`config.mk`:
```
export PLATFORM = asap7
export DESIGN_NAME = seq_detect_fsm_pair
export DESIGN_NICKNAME = d
export VERILOG_FILES = /design/src/rtl/seq_detect_fsm_pair.sv
export SDC_FILE = /design/constraint.sdc
export NUM_CORES = 1
export LEC_CHECK = 0
export ABC_AREA = 1
export ABC_CLOCK_PERIOD_IN_PS = 140
export BUFFER_PORTS_ARGS = -buffer_cell BUFx2_ASAP7_75t_R
export CAP_MARGIN = 20
export CORE_AREA = 1 1 5.1 5.3
export CORNER = BC
export CTS_BUF_LIST = BUFx4_ASAP7_75t_R
export CTS_CLUSTER_DIAMETER = 40
export DETAILED_ROUTE_END_ITERATION = 8
export DIE_AREA = 0 0 6.1 6.3
export HOLD_SLACK_MARGIN = 12.0
export PLACE_DENSITY = 0.43
export REMOVE_ABC_BUFFERS = 1
export SETUP_SLACK_MARGIN = 50.0
export SLEW_MARGIN = 20
export SYNTH_ARGS = -nofsm -noshare
export SYNTH_HDL_FRONTEND = slang
export SYNTH_SLANG_ARGS = --single-unit
```
`constraint.sdc`:
```
# times in ps, capacitances in fF
create_clock -name clk -period 140 [get_ports clk]
set_input_delay 7 -clock clk [delete_from_list [all_inputs] [get_ports clk]]
set_output_delay 7 -clock clk [all_outputs]
set_load 1 [all_outputs]
```
`src/rtl/seq_detect_fsm_pair.sv`:
```
`default_nettype none
// ============================================================================
// Module      : seq_detect_fsm_pair
// Description : Detector for runs of consecutive 1s on the serial input w.
//               A Moore FSM and a Mealy FSM run side by side so the
//               difference in output timing between the two styles can be
//               observed directly.
//                 - z_mealy rises in the same cycle as the RUN_LEN-th
//                   consecutive 1. It is combinational from w.
//                 - z_moore rises one clock later. It depends on state only.
//               Both flags stay high while w stays 1 (overlapping detect).
//
// Parameters  : RUN_LEN     number of consecutive 1s to detect (1..15)
//               SW          derived width of the state outputs
//
// Ports       : clk         rising-edge clock
//               Resetn      synchronous reset, active HIGH (name is historic)
//               w           serial data input, sampled on the rising edge
//               z_moore     Moore detect flag (registered state decode)
//               z_mealy     Mealy detect flag (combinational from w)
//               moore_state Moore state index, 0..RUN_LEN
//               mealy_state Mealy state index, 0..RUN_LEN-1
//
// Revision    : 1.0  initial release
// ============================================================================
module seq_detect_fsm_pair #(
    parameter  int RUN_LEN = 2,
    localparam int SW      = $clog2(RUN_LEN + 1)
) (
    input  logic          clk,
    input  logic          Resetn,
    input  logic          w,
    output logic          z_moore,
    output logic          z_mealy,
    output logic [SW-1:0] moore_state,
    output logic [SW-1:0] mealy_state
);

    // ------------------------------------------------------------------------
    // Reject illegal run lengths while the design is elaborated.
    // ------------------------------------------------------------------------
    generate
        if ((RUN_LEN < 1) || (RUN_LEN > 15)) begin : g_bad_run_len
            $error("seq_detect_fsm_pair: RUN_LEN must be in 1..15");
        end
    endgenerate

    // ------------------------------------------------------------------------
    // State encodings. State index k means "the last k samples were 1".
    // The Moore machine needs one extra state because its output can only
    // assert once the RUN_LEN-th 1 has already been stored in state.
    // ------------------------------------------------------------------------
    localparam logic [SW-1:0] c_S0         = '0;
    localparam logic [SW-1:0] c_ONE        = SW'(1);
    localparam logic [SW-1:0] c_MOORE_LAST = SW'(RUN_LEN);
    localparam logic [SW-1:0] c_MEALY_LAST = SW'(RUN_LEN - 1);

    logic [SW-1:0] r_moore_state;
    logic [SW-1:0] r_mealy_state;
    logic [SW-1:0] w_moore_next;
    logic [SW-1:0] w_mealy_next;

    // ------------------------------------------------------------------------
    // Moore next state: count 1s, saturate at S_RUN_LEN, any 0 returns to S0.
    // ------------------------------------------------------------------------
    always_comb begin
        w_moore_next = c_S0;
        if (w) begin
            if (r_moore_state == c_MOORE_LAST) begin
                w_moore_next = c_MOORE_LAST;
            end else begin
                w_moore_next = r_moore_state + c_ONE;
            end
        end
    end

    // ------------------------------------------------------------------------
    // Mealy next state: same counting rule, but saturating one state earlier.
    // The detect is signalled on the transition out of the last state, so no
    // state for "RUN_LEN ones seen" is needed. With RUN_LEN=1 the machine has
    // a single state and the register stays at 0.
    // ------------------------------------------------------------------------
    always_comb begin
        w_mealy_next = c_S0;
        if (w) begin
            if (r_mealy_state == c_MEALY_LAST) begin
                w_mealy_next = c_MEALY_LAST;
            end else begin
                w_mealy_next = r_mealy_state + c_ONE;
            end
        end
    end

    // ------------------------------------------------------------------------
    // State registers. Reset has priority over w and discards any partial run.
    // ------------------------------------------------------------------------
    always_ff @(posedge clk) begin
        if (Resetn) begin
            r_moore_state <= c_S0;
        end else begin
            r_moore_state <= w_moore_next;
        end
    end

    always_ff @(posedge clk) begin
        if (Resetn) begin
            r_mealy_state <= c_S0;
        end else begin
            r_mealy_state <= w_mealy_next;
        end
    end

    // ------------------------------------------------------------------------
    // Outputs. The Moore flag is a pure state decode. The Mealy flag is gated
    // by the reset input so it drops in the very cycle reset is applied, even
    // before the state register has been cleared.
    // ------------------------------------------------------------------------
    assign z_moore     = (r_moore_state == c_MOORE_LAST);
    assign z_mealy     = w & (r_mealy_state == c_MEALY_LAST) & ~Resetn;
    assign moore_state = r_moore_state;
    assign mealy_state = r_mealy_state;

endmodule
`default_nettype wire

```
==> results of run 1 <==
timing repair:
item | in CTS | in global routing
hold endpoints to repair | 4 | 0
pin swaps | 2 | 4
hold buffers | 4 | 0
gates resized for setup | 6 | 5
setup endpoints to repair | 6 | 8
setup buffers | 8 | 4
synthesized netlist by cell type:
| cell | number |
|---|---|
| NAND2x2 | 2 |
| AOI21x1 | 2 |
| INVx4 | 1 |
| NAND3x1 | 1 |
| DFFHQNx1 | 4 |
| INVx3 | 2 |
| INVx2 | 3 |
| NOR2x1 | 3 |
| NAND2x1 | 3 |
power groups by stage:
stage,clock network (W),registers (W),logic [W]
6_report,0.0000676,0.0000473,0.0000280
5_1_grt,0.0000723,0.0000474,0.0000292
3_5_place_dp,0,0.0000487,0.0000136
3_3_place_gp,0,0.0000486,0.0000133
2_1_floorplan,0,0.0000486,0.00000847
4_1_cts,0.0000681,0.0000474,0.0000240
cell type report:
cell class | instances | area (µm²) | share of cell area
sequential | 4 | 1.20 | 0.191
timing repair buffer | 24 | 2.14 | 0.343
tap | 30 | 0.875 | 0.140
clock buffer | 3 | 0.306 | 0.0490
inverter | 6 | 0.408 | 0.0653
multi-input combinational | 11 | 1.33 | 0.212
critical path, stage by stage, from the launching register on:
cell and delay [ps]:
DFFHQNx1 43, INVx3 7, NAND2x1 10, NOR2x1 8
BUFx3 14
final timing paths:
check	from	endpoint	cells past startpoint
max	mealy_state[0]$_SDFF_PP0_	z_mealy	4
min	Resetn	mealy_state[1]$_SDFF_PP0_	6
max reg2reg	moore_state[0]$_SDFF_PP0_	moore_state[1]$_SDFF_PP0_	6
min reg2reg	mealy_state[1]$_SDFF_PP0_	mealy_state[1]$_SDFF_PP0_	2
stage by stage:
step	instances	instance area, µm²	util
2_1_floorplan	21	2.78	-
3_3_place_gp	59	4.24	0.259
3_5_place_dp	59	4.24	0.259
4_1_cts	74	5.69	0.347
5_1_grt	78	6.25	0.381
6_report	78	6.25	0.381
sequential cells by signal (all words and copies together) (netlist names):
| name | count |
|---|---|
| mealy_state | 2 |
| moore_state | 2 |
logic make-up (layout without fill, tap and decap cells):
group	Yosys count	count (layout)	share of synthesized area
compound gates	2	2	0.0838
simple gates	9	9	0.351
buf+inv	6	33	0.147
flops	4	4	0.419
routing by layer:
layer,routed length [µm],share of wire
M2,16,0.25
M3,35,0.55
M4,1,0.016
M5,10,0.16
M6,0,0
M7,0,0
==> run metrics, run 1 <==
status=completed; grt M3 use=0.0464; maxcap violations=0; most common cell after layout, fill and taps aside=BUFx3; Placer Congestion=0.457; final worst path period share=0.871; most frequent cells in the layout=BUFx3 (14), BUFx2 (7), NAND2x2 (4); FILL cells=84; share of post-route cells with drive strength above 1=0.813; Die W=6.10 µm; vias in the first global route=282; Mapped Cells=21; Clock Tree Root=BUFx4; top cells by area, synth=DFFHQNx1 (42%), NAND2x2 (10%), NAND2x1 (9.4%); Total Neg Setup Slack=0 ps; Synth area leader=DFFHQNx1; IO buf count=8; Relative slew margins=0.908; worst skew pair latency=33 ps; Seq cells post-synth=4; GRT Overall Usage=0.0246; core area=16.4 µm²; gr ovfl total=0; worst hold slack=19.4 ps; routed vias/inst=3.36; share of power burned in the clock network=0.473; Pleak=4.44 nW; Seq/Total Area, Yosys=0.419; power per cell area=22800 nW/µm²; io pins=9; Final WS setup=18.0 ps; crit start category=register; TritonCTS Sinks=4; Antenna Diode Count=0; syn_area_per_cell=0.133 µm²; die area=38.4 µm²; Avg WL per Cell=0.821 µm; HP Class=primary input to register; worst slew pin tran=29.5 ps; DRT iter0 DRCs=1; final WL=64 µm; CP required=133 ps; router iterations before antenna repair=5; switching part of the total=0.214; r2r setup slk=25 ps; H-tree depth=1; clk_skew=0.0170 ps; post-route ant nets=0; critical path type=register to output port; min cycle time layout=122 ps; Syn-to-layout area delta=125%; CTS max path bufs=2; Yosys warning count=1; # rows=15; Clk pin slew, worst setup/hold paths=7 ps; Yosys top cell area share=0.419; Final Max Tran Viols=0; crit end category=output port; Die H=6.30 µm; Max Fclk=8200 MHz; global routing usage on M2=0.0275; grt M4 use=0.00459; CTS tree=done; global-route wire length before repair=101 µm; # DRC=0; Internal Power=0.000112 W; Final Setup Violations=0; Inserted Clock Buffers=3; Post-Syn Area=2.79 µm²; Hold Violations, Final=0; Detail Placement HPWL=44.6 µm; busiest grt layer=M3; Layout Nets=53; switching power=0.0000306 W; Flop pwr share=0.331; Netlist cell types=9; total power=0.000143 W; largest net degree at the start of global routing=5; initial core utilization=0.170; combinational power share=0.196; crit path DAT=115 ps; CP Max Fanout=2; Peak VDD IR=3.67 mV; Placement Setup Slack=46.2 ps; RSZ-0062 raised after global routing=yes; routed vias=262
Note: power is estimated with default switching activity, not from simulation.
==> run 2: changes to the inputs <==
--- a/config.mk
+++ b/config.mk
@@ -7,7 +7,6 @@
 export LEC_CHECK = 0
 export ABC_AREA = 1
 export ABC_CLOCK_PERIOD_IN_PS = 140
-export BUFFER_PORTS_ARGS = -buffer_cell BUFx2_ASAP7_75t_R
 export CAP_MARGIN = 20
 export CORE_AREA = 1 1 5.1 5.3
 export CORNER = BC
@@ -15,11 +14,11 @@
 export CTS_CLUSTER_DIAMETER = 40
 export DETAILED_ROUTE_END_ITERATION = 8
 export DIE_AREA = 0 0 6.1 6.3
+export DONT_BUFFER_PORTS = 1
 export HOLD_SLACK_MARGIN = 12.0
-export PLACE_DENSITY = 0.43
+export PLACE_DENSITY = 0.38
 export REMOVE_ABC_BUFFERS = 1
 export SETUP_SLACK_MARGIN = 50.0
-export SLEW_MARGIN = 20
 export SYNTH_ARGS = -nofsm -noshare
 export SYNTH_HDL_FRONTEND = slang
 export SYNTH_SLANG_ARGS = --single-unit
==> run metrics, run 2 (synthesis results as in run 1) <==
status=completed; maxcap violations=0 (unchanged); GRT Overall Usage=0.0200 (-0.00461); vias in the first global route=234 (-17%); min cycle time layout=111 ps (-11.0 ps); Hold Violations, Final=0 (unchanged); Antenna Diode Count=0 (unchanged); crit end category=output port; Total Neg Setup Slack=0 ps (unchanged); worst hold slack=18.1 ps (-1.28 ps); CP max-delay cell=DFFHQNx1; Clock Tree Root=BUFx4; FILL cells=87 (+3.6%); critical path type=register to output port; Die H=6.30 µm (unchanged); Layout Nets=43 (-19%); io pins=9 (unchanged); Die W=6.10 µm (unchanged); most common cell after layout, fill and taps aside=BUFx2; routed vias=211 (-19%); Avg WL per Cell=0.706 µm (-14%); CP required=133 ps (about the same); final WL=48 µm (-25%); Clk pin slew, worst setup/hold paths=7 ps (about the same); switching part of the total=0.212 (-0.00243); share of post-route cells with drive strength above 1=0.763 (-0.0493); # rows=15 (unchanged); Relative slew margins=0.922 (+0.0136); Detail Placement HPWL=34.6 µm (-22%); IO buf count=0 (-8); most frequent cells in the layout=BUFx2 (7), BUFx3 (5), NAND2x2 (4); post-route ant nets=0 (unchanged); DRT iter0 DRCs=0 (-1); global-route wire length before repair=87 µm (-14%); core area=16.4 µm² (unchanged); Peak VDD IR=4.45 mV (+21%); power per cell area=25300 nW/µm² (+11%); router iterations before antenna repair=1 (-4); RSZ-0062 raised after global routing=yes; Crit path largest cell delay=43 ps (about the same); die area=38.4 µm² (unchanged); HP Class=primary input to register; H-tree depth=1 (unchanged); Post-Route Utilization=0.328 (-0.0533); largest net degree at the start of global routing=4 (-1); Final Max Tran Viols=0 (unchanged); Flop pwr share=0.348 (+0.017); CTS max path bufs=2 (unchanged); gr ovfl total=0 (unchanged); Final Setup Violations=0 (unchanged); switching power=0.0000288 W (-5.8%); final worst path period share=0.792 (-0.0788); Syn-to-layout area delta=93.2%; Internal Power=0.000107 W (-4.4%); combinational power share=0.160 (-0.036); worst slew pin tran=25.1 ps (-4.36 ps); share of power burned in the clock network=0.492 (+0.019); Placer Congestion=0.457 (unchanged); routed vias/inst=3.10 (-7.6%); clk_skew=0.0402 ps (+0.0233 ps); CP Cell Sequence=INVx3, NAND2x1, NOR2x1; crit path DAT=104 ps (-11 ps); r2r setup slk=44 ps (+20 ps); Pleak=3.63 nW (-18%); CTS tree=done; # DRC=0 (unchanged); crit start category=register; CP Max Fanout=3 (+1); TritonCTS Sinks=4 (unchanged); Max Fclk=9010 MHz (+9.9%); Inserted Clock Buffers=3 (unchanged); total power=0.000136 W (-4.7%); initial core utilization=0.170 (unchanged); worst skew pair latency=33 ps (about the same)
==> run 2: changes by cell type in the layout (fill, tap and decap cells not counted), sizes merged <==
cell,before,now
BUF,27,17
==> run 2: cell type report <==
class                           count  area (µm²)  area share
Inverter                            6       0.437      0.0813
Sequential cell                     4        1.20       0.222
Timing Repair Buffer               14        1.24       0.230
Tap cell                           30       0.875       0.163
Multi-Input combinational cell     11        1.33       0.247
Clock buffer                        3       0.306      0.0569
==> run 2: power by group through the flow <==
| stage | logic, W | clock network, W | registers (W) |
|---|---|---|---|
| 5_1_grt | 0.0000229 | 0.0000692 | 0.0000474 |
| 6_report | 0.0000217 | 0.0000671 | 0.0000474 |
| 4_1_cts | 0.0000193 | 0.0000678 | 0.0000474 |
| 3_5_place_dp | 0.00000915 | 0 | 0.0000487 |
| 3_3_place_gp | 0.00000911 | 0 | 0.0000487 |
| 2_1_floorplan | 0.00000847 | 0 | 0.0000486 |
==> run 2: final timing paths <==
check	startpoint	endpoint	cells after the start
setup reg to reg	moore_state[0]$_SDFF_PP0_	moore_state[0]$_SDFF_PP0_	4
setup / recovery	mealy_state[0]$_SDFF_PP0_	z_mealy	3
hold reg to reg	mealy_state[0]$_SDFF_PP0_	mealy_state[0]$_SDFF_PP0_	2
hold / removal	Resetn	mealy_state[1]$_SDFF_PP0_	6
==> run 2: metrics by stage <==
| stage | cell area, µm² | instances | worst slack, ps |
|---|---|---|---|
| floorplan | 2.78 | 21 | 51.8 |
| global placement | 3.66 | 51 | 49.5 |
| detailed placement | 3.66 | 51 | 49.3 |
| CTS | 5.12 | 67 | 28.5 |
| global route | 5.38 | 68 | 26.2 |
| finish | 5.38 | 68 | 29.1 |
==> run 2: critical path: cells and delay by family, from the launching register on <==
| kind | cells | cell delay [ps] |
|---|---|---|
| buffers and inverters | 1 | 9 |
| DFF | 1 | 43 |
| and+or+nand+nor | 2 | 19 |
==> run 2: layer usage <==
layer  vias to the layer above  share of wire  routed length [µm]  global-route usage
M1                          94              -                   -                   -
M2                          98           0.29                  14              0.0286
M3                          14           0.42                  20              0.0334
M4                           5           0.21                  10              0.0356
M5                           0          0.042                   2             0.00435
M6                           0              0                   0                   0
M7                           -              0                   0                   0
==> run 2: timing repair <==
item | 4_1_cts | 5_1_grt
pin swaps | 0 | 4
setup buffers | 6 | 1
endpoints found under the hold margin | 4 | 0
gates resized for setup | 4 | 4
hold buffers | 7 | 0
setup endpoints to repair | 6 | 8
==> run 3: changes to the inputs <==
--- a/config.mk
+++ b/config.mk
@@ -6,7 +6,7 @@
 export NUM_CORES = 1
 export LEC_CHECK = 0
 export ABC_AREA = 1
-export ABC_CLOCK_PERIOD_IN_PS = 140
+export ABC_CLOCK_PERIOD_IN_PS = 100
 export CAP_MARGIN = 20
 export CORE_AREA = 1 1 5.1 5.3
 export CORNER = BC
@@ -16,7 +16,7 @@
 export DIE_AREA = 0 0 6.1 6.3
 export DONT_BUFFER_PORTS = 1
 export HOLD_SLACK_MARGIN = 12.0
-export PLACE_DENSITY = 0.38
+export PLACE_DENSITY = 0.39
 export REMOVE_ABC_BUFFERS = 1
 export SETUP_SLACK_MARGIN = 50.0
 export SYNTH_ARGS = -nofsm -noshare
==> constraint.sdc (replaced) <==
# times in ps, capacitances in fF
create_clock -name clk -period 100 [get_ports clk]
set_input_delay 5 -clock clk [delete_from_list [all_inputs] [get_ports clk]]
set_output_delay 5 -clock clk [all_outputs]
set_load 1 [all_outputs]
==> run metrics, run 3 (synthesis results as in run 1) <==
CP Cell Sequence=INVx3, NAND2x1, NOR2x1; DRT iter0 DRCs=1 (+1); Clock Tree Root=BUFx4; crit path capture=z_mealy; CTS tree=done; worst slew pin tran=26.1 ps (+1.01 ps); routed vias=219 (+3.8%); Reg-to-Reg End=moore_state[1]$_SDFF_PP0_; Syn-to-layout area delta=85.8%; final worst path period share=1.11; Placer Congestion=0.458 (+0.15%); post-route ant nets=0 (unchanged); Die W=6.10 µm (unchanged); Crit path largest cell delay=43 ps (about the same); maxcap violations=0 (unchanged); min cycle time layout=111 ps; WP buf/inv=1 (unchanged); status=complete, but fails checks; power per cell area=36500 nW/µm² (+44%); Final WS setup=-10.7 ps (-39.7 ps); Critical path origin=mealy_state[0]$_SDFF_PP0_; most frequent cells in the layout=BUFx2 (7), BUFx3 (5), NAND2x2 (3), NOR2x1 (3), BUFx4 (3); Total Neg Setup Slack=-31.2 ps (-31.2 ps); Top delay family on crit path=flip-flops; FILL cells=85 (-2.3%); HP Class=primary input to register; clk_skew=0.0469 ps (+0.00669 ps); CP required=95 ps (-38 ps); crit path DAT=106 ps (+2 ps); # rows=15 (unchanged); failing checks=setup timing; Layout Nets=42 (-2.3%); register area=1.20 µm² (unchanged); routed vias/inst=3.27 (+5.3%); CP Max Fanout=3 (unchanged); Crit path depth=3 (unchanged); Antenna Diode Count=0 (unchanged); critical path type=register to output port; Hold Violations, Final=0 (unchanged); core area=16.4 µm² (unchanged); H-tree depth=1 (unchanged); # DRC=0 (unchanged); design area=5.18 µm² (-3.8%); global-route wire length before repair=92 µm (+5.7%); io pins=9 (unchanged); Final Setup Violations=4 (+4); initial core utilization=0.170 (unchanged); RSZ-0062 raised after global routing=yes; gr ovfl total=0 (unchanged); Worst R2R Path Depth=4 (unchanged); GRT Overall Usage=0.0229 (+0.00288); crit start category=register; TritonCTS Sinks=4 (unchanged); worst r2r src=moore_state[0]$_SDFF_PP0_; router iterations before antenna repair=2 (+1); Avg WL per Cell=0.821 µm (+16%); Die H=6.30 µm (unchanged); die area=38.4 µm² (unchanged); CP max-delay cell=DFFHQNx1; most common cell after layout, fill and taps aside=BUFx2; worst skew pair latency=33 ps (about the same); Peak VDD IR=8.15 mV (+83%); Inserted Clock Buffers=3 (unchanged); largest net degree at the start of global routing=4 (unchanged); total power=0.000189 W (+39%); Pleak=3.34 nW (-7.9%); CTS max path bufs=2 (unchanged); final WL=55 µm (+15%); Post-Route Utilization=0.316 (-0.0124); r2r setup slk=5 ps (-39 ps); Relative slew margins=0.918 (-0.00317); IO buf count=0 (unchanged); Detail Placement HPWL=37.5 µm (+8.4%); Max Fclk=9030 MHz; Cell Area, Placed=3.66 µm² (unchanged); area of the multi-input gates=1.27 µm² (-4.4%); Final Max Tran Viols=0 (unchanged); share of post-route cells with drive strength above 1=0.730 (-0.0334); Clk pin slew, worst setup/hold paths=7 ps (about the same); crit end category=output port; vias in the first global route=242 (+3.4%); Placement Setup Slack=8.60 ps (-40.7 ps)
-- run 3: cell count changes in the layout (fill, tap and decap cells not counted), sizes merged --
cell / delta
BUF: -1
-- run 3: power breakdown --
part	internal, W	switching [W]	total [W]
Sequential	0.0000636	0.00000298	0.0000666
Combinational	0.0000138	0.0000133	0.0000271
Clock	0.0000709	0.0000242	0.0000951
-- run 3: area by class of cell --
class	count	share of cell area
clock buffers	3	0.0592
inverters	6	0.0845
multi-input cells	11	0.245
flip-flops and latches	4	0.231
well taps	30	0.169
repair buffers	13	0.211
-- run 3: what timing repair did --
item / CTS / global route
setup buffers: 5 / 1
hold buffers: 7 / 0
pin swaps: 2 / 4
hold endpoints to repair: 4 / 0
setup endpoints to repair: 10 / 10
gates resized for setup: 3 / 2
-- run 3: routing by layer --
metal	wire [µm]	part of all wire	vias to the layer above	track usage
M5	1	0.018	0	0.00979
M7	0	0	-	0
M6	0	0	0	0
M2	13	0.24	108	0.0245
M1	-	-	92	-
M4	16	0.29	2	0.0447
M3	24	0.44	17	0.0382
-- run 3: through the flow --
step | std cells | hold slack (ps)
detailed placement | 51 | 12.3
global route | 67 | 17.4
CTS | 66 | 15.2
floorplan | 21 | 10.4
global placement | 51 | 11.9
finish | 67 | 15.8
-- run 3: worst min path at each step --
stage,cells past startpoint,startpoint,to
CTS,6,Resetn,mealy_state[1]$_SDFF_PP0_
finish,6,Resetn,mealy_state[1]$_SDFF_PP0_
global route,6,Resetn,mealy_state[1]$_SDFF_PP0_
detailed placement,2,w,mealy_state[1]$_SDFF_PP0_
floorplan,2,w,mealy_state[0]$_SDFF_PP0_
global placement,2,w,mealy_state[1]$_SDFF_PP0_
-- run 3: worst min-delay path, delay by kind of cell --
kind / cells / cell delay [ps]
buffers and inverters: 4 / 40
AND/OR/NAND/NOR: 2 / 13
